--- src/rtl/err_metric_accum.sv ---
// err_metric_accum
//   Error-metric engine for approximate-multiplier characterisation. Scores a
//   stream of (exact, apprx) product pairs and accumulates error count,
//   signed/absolute error-distance sums, max absolute error and a fixed-point
//   relative-error sum. Software divides by the sample count to get
//   ER, MED, MNED and MRED.
//
// Ports
//   clk, rst_n          clock, async active-low reset
//   start, num_samples  start a run of num_samples pairs (IDLE/DONE only)
//   in_valid, in_ready  pair handshake
//   exact, apprx        reference and approximate products (unsigned)
//   busy, done          run status (done is a level held until next start)
//   sample_count        pairs accepted
//   err_count           pairs with exact != apprx
//   sum_ed_abs          sum |exact-apprx|
//   sum_ed_signed       two's-complement sum (exact-apprx)
//   max_ed              max |exact-apprx|
//   sum_re              sum floor((|exact-apprx| << FRAC) / exact)
//
// State    | meaning
// ---------+--------------------------------------------------------------
// S_IDLE   | waiting for start after reset
// S_ACCEPT | in_ready high, scoring pairs
// S_DIV    | serial divide of one relative-error term, in_ready low
// S_DONE   | run finished, results held, done high
module err_metric_accum #(
    parameter int W     = 16,
    parameter int CNT_W = 32,
    parameter int FRAC  = 16
) (
    input  logic                    clk,
    input  logic                    rst_n,
    input  logic                    start,
    input  logic [CNT_W-1:0]        num_samples,
    input  logic                    in_valid,
    output logic                    in_ready,
    input  logic [W-1:0]            exact,
    input  logic [W-1:0]            apprx,
    output logic                    busy,
    output logic                    done,
    output logic [CNT_W-1:0]        sample_count,
    output logic [CNT_W-1:0]        err_count,
    output logic [W+CNT_W-1:0]      sum_ed_abs,
    output logic [W+CNT_W:0]        sum_ed_signed,
    output logic [W-1:0]            max_ed,
    output logic [W+FRAC+CNT_W-1:0] sum_re
);

    localparam int DIV_N  = W + FRAC;
    localparam int CNT_DW = $clog2(DIV_N);

    typedef enum logic [1:0] {
        S_IDLE   = 2'd0,
        S_ACCEPT = 2'd1,
        S_DIV    = 2'd2,
        S_DONE   = 2'd3
    } state_t;

    state_t r_state;
    state_t w_state_nxt;

    logic [CNT_W-1:0]        r_num;
    logic [CNT_W-1:0]        r_sample_count;
    logic [CNT_W-1:0]        r_err_count;
    logic [W+CNT_W-1:0]      r_sum_ed_abs;
    logic [W+CNT_W:0]        r_sum_ed_signed;
    logic [W-1:0]            r_max_ed;
    logic [W+FRAC+CNT_W-1:0] r_sum_re;

    // serial divider state
    logic [W-1:0]            r_div;
    logic [W-1:0]            r_rem;
    logic [DIV_N-1:0]        r_dvd;
    logic [DIV_N-2:0]        r_quo;
    logic [CNT_DW-1:0]       r_cnt;

    logic                    w_start_ok;
    logic                    w_hs;
    logic [W-1:0]            w_ed;
    logic [W:0]              w_d;
    logic                    w_ed_nz;
    logic                    w_div_go;
    logic                    w_last_acc;
    logic                    w_div_end;
    logic [W:0]              w_rem_shift;
    logic                    w_qbit;
    logic [W-1:0]            w_rem_sub;
    logic [W-1:0]            w_rem_nxt;
    logic [DIV_N-1:0]        w_quo_final;

    assign w_start_ok = start & ((r_state == S_IDLE) | (r_state == S_DONE));
    assign w_hs       = in_valid & (r_state == S_ACCEPT);
    assign w_ed       = (exact >= apprx) ? (exact - apprx) : (apprx - exact);
    assign w_d        = {1'b0, exact} - {1'b0, apprx};
    assign w_ed_nz    = |w_ed;
    assign w_div_go   = w_ed_nz & (|exact);
    assign w_last_acc = (r_sample_count + CNT_W'(1)) == r_num;
    assign w_div_end  = (r_state == S_DIV) && (r_cnt == '0);

    // Restoring divide step. The shifted remainder is < 2*divisor, so when it
    // is >= divisor the true difference fits in W bits and the modular W-bit
    // subtraction is exact.
    assign w_rem_shift = {r_rem, r_dvd[DIV_N-1]};
    assign w_qbit      = w_rem_shift >= {1'b0, r_div};
    assign w_rem_sub   = w_rem_shift[W-1:0] - r_div;
    assign w_rem_nxt   = w_qbit ? w_rem_sub : w_rem_shift[W-1:0];
    assign w_quo_final = {r_quo, w_qbit};

    always_ff @(posedge clk or negedge rst_n) begin
        if (!rst_n) r_state <= S_IDLE;
        else        r_state <= w_state_nxt;
    end

    always_comb begin
        w_state_nxt = r_state;
        case (r_state)
            S_IDLE, S_DONE: begin
                if (start) w_state_nxt = (num_samples == '0) ? S_DONE : S_ACCEPT;
            end
            S_ACCEPT: begin
                if (w_hs) begin
                    if (w_div_go)        w_state_nxt = S_DIV;
                    else if (w_last_acc) w_state_nxt = S_DONE;
                end
            end
            S_DIV: begin
                // sample_count already includes the sample being divided
                if (w_div_end) w_state_nxt = (r_sample_count == r_num) ? S_DONE : S_ACCEPT;
            end
            default: w_state_nxt = S_IDLE;
        endcase
    end

    always_ff @(posedge clk or negedge rst_n) begin
        if (!rst_n) begin
            r_num           <= '0;
            r_sample_count  <= '0;
            r_err_count     <= '0;
            r_sum_ed_abs    <= '0;
            r_sum_ed_signed <= '0;
            r_max_ed        <= '0;
            r_sum_re        <= '0;
            r_div           <= '0;
            r_rem           <= '0;
            r_dvd           <= '0;
            r_quo           <= '0;
            r_cnt           <= '0;
        end else begin
            if (w_start_ok) begin
                r_num           <= num_samples;
                r_sample_count  <= '0;
                r_err_count     <= '0;
                r_sum_ed_abs    <= '0;
                r_sum_ed_signed <= '0;
                r_max_ed        <= '0;
                r_sum_re        <= '0;
            end

            if (w_hs) begin
                r_sample_count  <= r_sample_count + CNT_W'(1);
                r_err_count     <= r_err_count + {{(CNT_W-1){1'b0}}, w_ed_nz};
                r_sum_ed_abs    <= r_sum_ed_abs + {{CNT_W{1'b0}}, w_ed};
                r_sum_ed_signed <= r_sum_ed_signed + {{CNT_W{w_d[W]}}, w_d};
                if (w_ed > r_max_ed) r_max_ed <= w_ed;
                if (w_div_go) begin
                    r_div <= exact;
                    r_rem <= '0;
                    r_dvd <= {w_ed, {FRAC{1'b0}}};
                    r_quo <= '0;
                    r_cnt <= CNT_DW'(DIV_N - 1);
                end
            end

            if (r_state == S_DIV) begin
                r_rem <= w_rem_nxt;
                r_dvd <= {r_dvd[DIV_N-2:0], 1'b0};
                r_quo <= w_quo_final[DIV_N-2:0];
                r_cnt <= r_cnt - CNT_DW'(1);
                if (w_div_end) r_sum_re <= r_sum_re + {{CNT_W{1'b0}}, w_quo_final};
            end
        end
    end

    assign in_ready      = (r_state == S_ACCEPT);
    assign busy          = (r_state == S_ACCEPT) | (r_state == S_DIV);
    assign done          = (r_state == S_DONE);
    assign sample_count  = r_sample_count;
    assign err_count     = r_err_count;
    assign sum_ed_abs    = r_sum_ed_abs;
    assign sum_ed_signed = r_sum_ed_signed;
    assign max_ed        = r_max_ed;
    assign sum_re        = r_sum_re;

endmodule
--- config.mk ---
export PLATFORM = asap7
export DESIGN_NAME = err_metric_accum
export DESIGN_NICKNAME = d
export VERILOG_FILES = /design/src/rtl/err_metric_accum.sv
export SDC_FILE = /design/constraint.sdc
export NUM_CORES = 1
export LEC_CHECK = 0
export ABC_AREA = 1
export ABC_CLOCK_PERIOD_IN_PS = 470
export BUFFER_PORTS_ARGS = -buffer_cell BUFx2_ASAP7_75t_R
export CELL_PAD_IN_SITES_DETAIL_PLACEMENT = 0
export CELL_PAD_IN_SITES_GLOBAL_PLACEMENT = 2
export CORE_MARGIN = 0.75
export CORE_UTILIZATION = 40
export CORNER = BC
export CTS_BUF_LIST = BUFx16f_ASAP7_75t_R
export CTS_CLUSTER_SIZE = 20
export DETAILED_ROUTE_END_ITERATION = 10
export GPL_TIMING_DRIVEN = 0
export MAX_ROUTING_LAYER = M5
export PLACE_DENSITY = 0.86
export SYNTH_ARGS = -nofsm -noshare
export SYNTH_HDL_FRONTEND = slang
export SYNTH_SLANG_ARGS = --single-unit
--- constraint.sdc ---
# times in ps, capacitances in fF
create_clock -name clk -period 470 [get_ports clk]
set_input_delay 70.5 -clock clk [delete_from_list [all_inputs] [get_ports clk]]
set_output_delay 70.5 -clock clk [all_outputs]
set_load 0.5 [all_outputs]
# --- Word level (Yosys, flattened, before mapping) ---
# Index checks and enable logic that the tools add are counted.
totals:
  ff_bits: 375
  out_inout_bits: 244
  wordCells: 88
classes:
  n_addsub: 10
  order_cmp: 3
  n_eq_ne: 9
  n_mux: 35
  n_bitwise: 5
  n_reduce_logical: 13
ops:
  columns: ["operator", "count"]
  rows:
  - ["$mux 32", 6]
  - ["$mux 64", 3]
  - ["$mux 16", 8]
  - ["$mux 49", 2]
  - ["$mux 48", 2]
  - ["$mux 31", 3]
  - ["$add 64x32->64", 1]
  - ["$eq 32x32->1", 2]
  - ["$add 49x49->49", 1]
  - ["$add 48x16->48", 1]
  - ["$sub 16x16->16", 3]
  - ["$add 32x1->32", 1]
  - ["$add 32x1->32 const B", 1]
  - ["$logic_not 32->1", 1]
  - ["$reduce_or 16->1", 2]
  - ["$ge 17x16->1", 1]
  - ["$sub 16x16->17", 1]
  - ["$ge 16x16->1", 1]
  - ["$gt 16x16->1", 1]
  - ["$mux 5", 3]
  - ["$mux 2", 7]
  - ["$pmux 2 s3", 1]
  - ["$reduce_bool 2->1", 3]
  - ["$logic_not 5->1", 1]
  - ["13 further kinds", 19]

# --- Longest topological paths before layout ---
# Gate-level depths: netlist of run 1.
logic_depth:
  word_depth: 7
  depth_mapped: 25
  depth_no_buf: 25

# --- Least setup slack after synthesis of run 1 ---
# OpenSTA, ideal clock, no wires.
synth_timing:
  path_type: "input to register"
  start: "input exact[0]"
  end: "register r_sum_ed_abs[30], in the netlist sum_ed_abs[30]"
  t_arrival_ps: 433.9
  t_required_ps: 455.0
  slack_ps: 21.2
  cell_stages: 20
  path_buffers: 1
  cell_sequence: "INVx1 > NAND2x1 > INVx1 > FAx1 > INVx1 > OAI21x1 > AOI21x1 > OAI21x1 > BUFx6f > NOR2x1 > NOR2x2 > XOR2x2 > NOR2x2 > NAND2x1 > AOI21x1 > OAI21x1 > AOI21x1 > NAND2x2 > NOR3x1 > NOR2x1"
synth_via:
  elab_chain_len: 4
  elab_cells_between_ends: 6
synth_lines:
  columns: ["element", "line", "source"]
  rows:
  - ["from (decl)", "38", "input logic [W-1:0] exact,"]
  - ["$sub 16x16->16 / $ge 16x16->1 (equally long branches)", "94", "assign w_ed = (exact >= apprx) ? (exact - apprx) : (apprx - exact);"]
  - ["$mux 16 (*)", "94", null]
  - ["$add 48x16->48 (*)", "163", "r_sum_ed_abs <= r_sum_ed_abs + {{CNT_W{1'b0}}, w_ed};"]
  - ["$mux 48 (*)", "160", "if (w_hs) begin"]
  - ["to (signal assigned)", "163", null]
  - ["to (decl)", "66", "logic [W+CNT_W-1:0] r_sum_ed_abs;"]
# Every way passes the cells marked *; elsewhere a longest branch is shown, timed or not.
# A chain may end at the register's enable or synchronous reset.

# --- Worst setup path after layout of run 1 ---
# Ends and elaborated chain as after synthesis.

==> flow_metrics.tcl, run 1 <==
set metrics [dict create \
    status "finished with violations" \
    violations "max-slew violations" \
    cts_buffers 23 \
    yosysSeqAreaShare 0.293 \
    end_kind "flop" \
    dp_hpwl_um 10800 \
    clock_skew_ps 7.96 \
    synth_area_leaders "DFFASRHQNx1 29%, NOR2x1 8.3%, NAND2x1 6.8%" \
    cts_tree "done" \
    io_pins 312 \
    hp-class "in -> async" \
    initial_core_util 0.404 \
    final_cell_mix "612 x INVx1, 442 x NOR2x1, 391 x BUFx2" \
    drv_cap 0 \
    clkSlewWorstSetupHoldPaths_ps 14 \
    drc_errors 0 \
    power_density_nw_per_um2 12300 \
    postSynth.asyncResetShare 1.00 \
    synth_top_cell_by_area "DFFASRHQNx1" \
    ant_nets 0 \
    grt-ovfl-total 0 \
    core-area_um2 1150 \
    die_w_um 35.6 \
    fin_crit_ps 460 \
    drive_above_1_share 0.251 \
    synthCells 3783 \
    worst_slack_ps 10.3 \
    yosys.area.top_type_share 0.293 \
    ir_drop_mv 5.48 \
    setup_violations 0 \
    fill_cells 6508 \
    synth_ff_type "DFFASRHQNx1" \
    vias 35800 \
    grt_util_all_layers 0.160 \
    synthesis.area_um2 464 \
    reg2reg_depth 24 \
    gp_congestion 0.669 \
    worst_setup_path_start_kind "input pin" \
    io_buffers 298 \
    min_period_over_period 0.978 \
    worst_pin_slew_ps 335 \
    diodes 0 \
    grt_first_pass_wirelength_um 19300 \
    syn2layout_area_growth_pct 12.5 \
    ys_warn_count 1 \
    fmax_mhz 2180 \
    place_ws_ps -70.5 \
    clock-sinks 359 \
    crit_type "in -> reg" \
    nets 4557 \
    die_y_um 35.6 \
    drt_iter0_markers 649 \
    critPathArrivalTime_ps 505 \
    drv_slew 30 \
    yosys.cell_types.count 42 \
    totalWireLength_um 13200 \
    ctsLongestPathBuffers 3 \
    firstDrtPassIters 4 \
    grt_max_degree 102 \
    regArea_um2 136 \
    slew_headroom -0.0477 \
    hold_viol 0 \
    viasPerCell 7.45 \
    grt_pass1_vias 32400 \
    post-route-util 0.455 \
    multi_input_area_um2 291 \
    p_leak_uw 0.288 \
    synth-seq-cells 359 \
    fp-row-count 125 \
    wl_per_cell_um 2.75 \
    synth_area_per_cell_um2 0.123 \
    clk_latency_ps 65 \
    h-tree-depth 1 \
    root_buffer "BUFx16f" \
    final_common_cell "INVx1" \
    cp_max_fo 10 \
    dieArea_um2 1270 \
    crit_required_ps 515 \
]
==> layout make-up <==
cell class | instances | share of cell area
timing repair buffer | 315 | 0.0466
tie | 359 | 0.0301
sequential | 359 | 0.261
inverter | 615 | 0.0518
multi-input combinational | 2687 | 0.557
buffer | 121 | 0.0200
clock inverter | 15 | 0.00237
clock buffer | 23 | 0.0141
tap | 313 | 0.0175
==> registers in the layout, indices dropped and copies added (netlist names), 31 cells and up <==
name           flops
sum_ed_signed     49
sum_re            64
sum_ed_abs        48
r_quo             31
err_count         32
sample_count      32
r_num             32
==> per-layer routing <==
| layer | part of all wire | vias to the layer above | wire [um] | global-route usage |
|---|---|---|---|---|
| M1 | - | 13400 | - | - |
| M2 | 0.38 | 20500 | 5040 | 0.278 |
| M3 | 0.52 | 1664 | 6860 | 0.271 |
| M4 | 0.079 | 238 | 1040 | 0.0279 |
| M5 | 0.020 | 0 | 262 | 0.0149 |
| M6 | 0 | 0 | 0 | - |
| M7 | 0 | - | 0 | - |
==> power by group <==
group | internal (uW) | switching (uW) | total (uW)
clock network | 461 | 457 | 918
registers | 1180 | 221 | 1400
logic | 1720 | 2390 | 4110
==> cells by family (layout without fill, tap and decap cells) <==
family / Yosys count / after routing / synth area share
simple gates: 1367 / 1367 / 0.280
compound gates: 1018 / 1018 / 0.242
buf+inv: 736 / 1089 / 0.0807
flops: 359 / 359 / 0.293
xor+xnor: 281 / 281 / 0.0971
fa+ha+maj: 21 / 21 / 0.00719
other cells: 1 / 359 / 0.0000942
==> worst max-delay path: stages <==
cell and delay [ps]:
BUFx2 16, INVx1 9, NAND2x1 19, INVx1 19, FAx1 31, BUFx3 21, AOI21x1 12, OAI21x1 20
AOI21x1 28, BUFx6f 28, NOR2x1 14, NOR2x2 19, FAx1 31, INVx1 18, NAND3x1 22, AOI21x1 13
OAI21x1 24, AOI21x1 29, NAND2x2 21, NOR3x1 13, NOR2x1 8
==> synth_stat cells, types with 13 or more instances <==
| cell | instances |
|---|---|
| AOI21x1 | 210 |
| XOR2x2 | 191 |
| AO32x1 | 91 |
| AND5x1 | 15 |
| XNOR2x2 | 90 |
| AND3x1 | 128 |
| AO21x1 | 282 |
| AND4x1 | 43 |
| OR4x1 | 18 |
| NOR2x1 | 442 |
| NAND2x2 | 17 |
| INVx1 | 609 |
| AO22x1 | 33 |
| AND2x2 | 217 |
| OAI21x1 | 240 |
| NOR3x1 | 22 |
| BUFx2 | 94 |
| OA21x2 | 79 |
| OAI22x1 | 25 |
| NOR2x2 | 22 |
| NAND2x1 | 361 |
| MAJx2 | 13 |
| BUFx6f | 13 |
| DFFASRHQNx1 | 359 |
| NAND3x1 | 66 |
| AO221x1 | 21 |
==> final timing paths <==
kind                                        from                end  slack (ps)
worst max-delay path                    exact[0]     sum_ed_abs[30]          10
worst min-delay path                       rst_n          sum_re[9]           9
worst max register to register         r_rem[10]         sum_re[58]          14
worst min register to register  sum_ed_signed[2]   sum_ed_signed[2]          38
max in group asynchronous                  rst_n  sum_ed_signed[43]         244
min in group clk                 num_samples[27]          r_num[27]          20
==> through the flow <==
stage	TNS (ps)	std cells	hold slack [ps]	instance area [um^2]	total power, uW
final	0	4807	8.75	522	6430
after global placement	-32690	4752	37.1	511	5510
after floorplan	0	4141	36.4	480	4800
after global routing	-1.53	4807	3.55	522	6670
after detailed placement	-3713	4756	37.7	512	5510
after CTS	-0.590	4797	2.31	521	6450
==> timing repair <==
| item | 4_1_cts | 5_1_grt |
|---|---|---|
| resized for setup | 1 | 6 |
| gates cloned | 0 | 0 |
| setup buffers | 3 | 10 |
| endpoints found under the setup margin | 2 | 25 |
| hold buffers | 0 | 0 |
| pin swaps | 1 | 5 |
No activity file was read; power rests on OpenSTA's default activity.
==> inputs of run 2 (changes only) <==
--- a/config.mk
+++ b/config.mk
@@ -19,6 +19,7 @@
 export GPL_TIMING_DRIVEN = 0
 export MAX_ROUTING_LAYER = M5
 export PLACE_DENSITY = 0.86
+export RECOVER_POWER = 25
 export SYNTH_ARGS = -nofsm -noshare
 export SYNTH_HDL_FRONTEND = slang
 export SYNTH_SLANG_ARGS = --single-unit
==> flow_metrics.tcl, run 2 (synthesis results as in run 1) <==
set metrics [dict create \
    power_density_nw_per_um2 12300 \
    firstDrtPassIters 4 \
    io_pins 312 \
    drive_above_1_share 0.251 \
    min_period_over_period 0.976 \
    worst_slack_ps 11.1 \
    die_w_um 35.6 \
    diodes 0 \
    rr_startpoint "r_rem[10]" \
    crit_type "reg -> reg" \
    gp_congestion 0.669 \
    fin_crit_ps 459 \
    io_buffers 298 \
    status "finished with violations" \
    ant_nets 0 \
    grt_max_degree 102 \
    wl_per_cell_um 2.75 \
    drv_cap 1 \
    fill_cells 6519 \
    wl_m2_um 5050 \
    drt_iter0_markers 590 \
    clkSlewWorstSetupHoldPaths_ps 23 \
    m4_length_um 1030 \
    largest_reg_flops 64 \
    critPathArrivalTime_ps 508 \
    wl_m3_um 6870 \
    dp_hpwl_um 10800 \
    fp-row-count 125 \
    grt-ovfl-total 0 \
    ir_drop_mv 5.46 \
    setup_violations 0 \
    totalWireLength_um 13200 \
    vias 35800 \
    worst_setup_path_start_kind "flop" \
    hold_viol 0 \
    timing.hold.ws_ps 19.6 \
    drc_errors 0 \
    crit_required_ps 519 \
    cts_buffers 23 \
    dieArea_um2 1270 \
    worstHoldStart "num_samples[12]" \
    grt_pass1_vias 32400 \
    viasPerCell 7.45 \
    die_y_um 35.6 \
    violations "max-capacitance violations, max-slew violations" \
    cp_max_fo 7 \
    clock-sinks 359 \
    hp-class "in -> reg" \
    reg2reg_setup_slack_ps 11 \
    hold_path_end "r_num[12]" \
    slew_headroom -0.524 \
    cts_tree "done" \
    core-area_um2 1150 \
    reg2reg_depth 24 \
    grt_first_pass_wirelength_um 19300 \
    p_leak_uw 0.287 \
    syn2layout_area_growth_pct 12.2 \
    nets 4557 \
    place_ws_ps -70.5 \
    holdPathStages 2 \
    final_common_cell "INVx1" \
    root_buffer "BUFx16f" \
    ctsLongestPathBuffers 3 \
    clk_latency_ps 68 \
    fmax_mhz 2180 \
    final_cell_mix "612 x INVx1, 442 x NOR2x1, 396 x BUFx2" \
    initial_core_util 0.404 \
    end_kind "flop" \
    worst_pin_slew_ps 488 \
    h-tree-depth 1 \
    drv_slew 172 \
    clock_skew_ps 9.42 \
    rr_endpoint "sum_re[58]" \
    grt_util_all_layers 0.160 \
]
run 2: changes by cell type in the layout (fill, tap and decap cells not counted):
cell	before	now
BUFx2	391	396
BUFx24	1	0
BUFx8	1	0
BUFx16f	26	23
run 2: what timing repair did:
action                                 in CTS  in global routing
pin swaps                                   1                  5
resized for setup                           1                  6
hold buffers                                0                  0
setup buffers                               3                 10
endpoints found under the hold margin       0                  0
setup endpoints to repair                   2                 25
run 2: worst max path at each step:
stage	start	to	slack, ps
detailed placement	exact[0]	sum_ed_signed[42]	-71
floorplan	exact[0]	sum_ed_abs[30]	21
finish	r_rem[10]	sum_re[58]	11
global placement	rst_n	sum_ed_signed[47]	-130
CTS	r_rem[10]	sum_re[58]	-0.6
global route	r_rem[10]	sum_re[58]	-1
run 2: worst max-delay path: stages (launching register included):
cell         delay, ps
DFFASRHQNx1         41
BUFx2               22
XNOR2x2             32
AND2x2              19
NAND2x1             11
NOR2x1              13
AOI21x1             11
OAI21x1             13
OAI21x1             19
INVx2               12
FAx1                21
INVx1               11
NAND2x1             12
AND3x1              21
AOI21x1             13
AO21x2              26
NAND2x1             13
NAND2x2             13
AO21x2              24
NAND2x1             12
AND2x4              20
NOR2x1              12
AND2x2              20
NOR3x1               8
AO21x1              13
run 2: report_power, final:
group	internal (uW)	switching, uW	total [uW]
logic	1710	2390	4100
registers	1180	221	1400
clock network	461	457	918
run 2: area by class of cell:
class / instances / area, um^2 / share of cell area
Sequential cell: 359 / 136 / 0.261
Timing Repair Buffer: 315 / 23.2 / 0.0444
Tie cell: 359 / 15.7 / 0.0301
Multi-Input combinational cell: 2687 / 291 / 0.558
Inverter: 615 / 27.1 / 0.0519
Clock buffer: 23 / 7.38 / 0.0142
Tap cell: 313 / 9.13 / 0.0175
Clock inverter: 15 / 1.24 / 0.00238
Buffer: 121 / 10.4 / 0.0200
run 2: metrics by stage:
step           power [uW]   util  instances  setup TNS (ps)  area (um^2)
3_5_place_dp         5510  0.446       4756           -3713          512
4_1_cts              6450  0.454       4797          -0.590          521
2_1_floorplan        4800      -       4141               0          480
3_3_place_gp         5510  0.445       4752          -32690          511
5_1_grt              6670  0.454       4807           -1.53          521
6_report             6420  0.454       4807               0          521
run 2: layer usage:
layer | track usage | vias to the layer above | share of wire
M3 | 0.271 | 1603 | 0.52
M4 | 0.0279 | 241 | 0.078
M7 | - | - | 0
M6 | - | 0 | 0
M2 | 0.278 | 20600 | 0.38
M5 | 0.0149 | 0 | 0.020
M1 | - | 13400 | -
==> inputs of run 3 (changes only) <==
--- a/config.mk
+++ b/config.mk
@@ -5,7 +5,6 @@
 export SDC_FILE = /design/constraint.sdc
 export NUM_CORES = 1
 export LEC_CHECK = 0
-export ABC_AREA = 1
 export ABC_CLOCK_PERIOD_IN_PS = 470
 export BUFFER_PORTS_ARGS = -buffer_cell BUFx2_ASAP7_75t_R
 export CELL_PAD_IN_SITES_DETAIL_PLACEMENT = 0
==> flow_metrics.tcl, run 3 <==
set metrics [dict create \
    root_buffer "BUFx16f" \
    postSynth.asyncResetShare 1.00 \
    totalWireLength_um 13400 \
    clkSlewWorstSetupHoldPaths_ps 18 \
    dieArea_um2 1220 \
    grt-ovfl-total 0 \
    tns_ps -1330 \
    post-route-util 0.462 \
    yosys.area.top_type_share 0.305 \
    path_cells "INVx1 > AND2x2 > OR4x1 > AOI211x1 > AO221x1 > AO221x2 > AND2x4 > FAx1 > MAJx2 > MAJx2 > OA21x2 > OA211x2 > OA21x2 > OA211x2 > OA211x2 > OAI21x1 > AO21x2 > AO21x1 > AND5x1 > AND5x2 > AND5x1 > AO21x1" \
    synthCells 3493 \
    holdPathStages 2 \
    synth_top_cells_by_count "418 x INVx1, 365 x AO21x1, 359 x DFFASRHQNx1" \
    grt_max_degree 105 \
    setup_violations 23 \
    timing.hold.ws_ps 16.6 \
    wl_m3_um 6610 \
    clk_latency_ps 66 \
    p_leak_uw 0.301 \
    ctsLongestPathBuffers 3 \
    viasPerCell 8.05 \
    nets 4345 \
    violations "max-capacitance violations, max-slew violations, negative setup slack" \
    synth_ff_type "DFFASRHQNx1" \
    grt_util_all_layers 0.166 \
    yosysSeqAreaShare 0.305 \
    rr_startpoint "r_rem[4]" \
    min_period_over_period 1.18 \
    cp_max_fo 5 \
    crit_required_ps 519 \
    wl_m2_um 5340 \
    critical-path-slowest-cell "DFFASRHQNx1" \
    m4_length_um 1230 \
    rsz0062_at_grt "yes" \
    dp_hpwl_um 10400 \
    worst_slack_ps -83.9 \
    synth_top_cell_by_area "DFFASRHQNx1" \
    drv_slew 298 \
    drt_iter0_markers 895 \
    reg2reg_depth 22 \
    drive_above_1_share 0.368 \
    fin_crit_ps 554 \
    worst_pin_slew_ps 480 \
    grt_first_pass_wirelength_um 19400 \
    die_w_um 34.9 \
    cts_hold_buf 0 \
    worstHoldStart "exact[8]" \
    final_cell_mix "479 x BUFx2, 414 x INVx1, 359 x DFFASRHQNx1, 359 x TIEHIx1, 358 x AO21x1" \
    hp-class "in -> reg" \
    slew_headroom -0.502 \
    grt_pass1_vias 31800 \
    worst_setup_path_start_kind "flop" \
    vias 36900 \
    fmax_mhz 1810 \
    synth-seq-cells 359 \
    status "finished with violations" \
    diodes 0 \
    hold_path_end "r_div[8]" \
    io_pins 312 \
    end_kind "flop" \
    h-tree-depth 1 \
    yosys.cell_types.count 46 \
    largest_reg_flops 64 \
    ir_drop_mv 5.95 \
    cts_tree "done" \
    crit_type "reg -> reg" \
    synth_most_common_cell "INVx1" \
    rr_endpoint "sum_re[60]" \
    firstDrtPassIters 5 \
    cts_buffers 23 \
    die_y_um 34.9 \
    drc_errors 0 \
    cp_common_cell "OA211x2" \
    path_delay_family "compound AO/OA/AOI/OAI gates" \
    core-area_um2 1110 \
    crit_buf_inv 1 \
    hold_viol 0 \
    syn2layout_area_growth_pct 15.0 \
    stdcell_count 4589 \
    ant_nets 0 \
    synthesis.area_um2 446 \
    wl_per_cell_um 2.92 \
    io_buffers 300 \
    critPathMaxStageDelay_ps 50 \
    clock-sinks 359 \
    final_common_cell "BUFx2" \
    drv_cap 3 \
    critPathArrivalTime_ps 603 \
    place_ws_ps -169 \
    fp-row-count 123 \
    reg2reg_setup_slack_ps -84 \
    synth_area_leaders "DFFASRHQNx1 31%, AO21x1 7.2%, XNOR2x2 5.5%" \
    fill_cells 6161 \
    ys_warn_count 1 \
    synth_area_per_cell_um2 0.128 \
    power_density_nw_per_um2 13500 \
    top_layer_used "M5" \
    dp.cells 4462 \
    initial_core_util 0.402 \
    gp_congestion 0.660 \
    clock_skew_ps 8.57 \
]
-- run 3: how the worst max path moves through the flow --
| stage | slack (ps) | endpoint | startpoint | cells after the start |
|---|---|---|---|---|
| 3_3_place_gp | -171 | sum_re[60] | r_div[6] | 24 |
| 2_1_floorplan | -105 | sum_re[60] | r_div[6] | 24 |
| 6_report | -84 | sum_re[60] | r_rem[4] | 22 |
| 3_5_place_dp | -169 | sum_re[60] | r_div[6] | 24 |
| 4_1_cts | -100 | sum_re[60] | r_rem[4] | 23 |
| 5_1_grt | -99 | sum_re[60] | r_rem[4] | 22 |
-- run 3: per-stage QoR --
stage,total power [uW],area (um^2)
floorplan,5150,464
global placement,5900,495
detailed placement,5910,496
CTS,6870,509
global route,7140,513
finish,6910,513
-- run 3: metal layers --
| metal | vias up | track usage |
|---|---|---|
| M4 | 249 | 0.0268 |
| M3 | 2143 | 0.264 |
| M1 | 13400 | - |
| M5 | 0 | 0.0151 |
| M6 | 0 | - |
| M2 | 21200 | 0.312 |
| M7 | - | - |
-- run 3: what timing repair did --
action,in CTS,in global routing
pin swaps,47,60
gates resized for setup,21,15
setup buffers,52,46
endpoints found under the setup margin,107,80
-- run 3: logic make-up after synthesis --
logic type               Yosys count  synth area share
flip-flops                       359             0.305
XOR/XNOR                         257            0.0925
adder cells (fa/ha/maj)           83            0.0257
AO/OA/AOI/OAI                    999             0.257
other                              1         0.0000981
buffers and inverters            633            0.0765
AND/OR/NAND/NOR                 1161             0.243
-- run 3: final cells by class --
class | count | area (um^2) | share of cell area
multi-input combinational | 2500 | 277 | 0.540
buffer | 208 | 16.5 | 0.0323
clock buffer | 23 | 7.38 | 0.0144
sequential | 359 | 136 | 0.266
tie | 359 | 15.7 | 0.0306
inverter | 418 | 18.5 | 0.0361
tap | 308 | 8.98 | 0.0175
timing repair buffer | 400 | 31.3 | 0.0611
clock inverter | 14 | 1.21 | 0.00236
-- run 3: power by group --
group / internal [uW] / total, uW / switching, uW
Combinational: 2110 / 4450 / 2330
Clock: 461 / 917 / 455
Sequential: 1270 / 1550 / 280
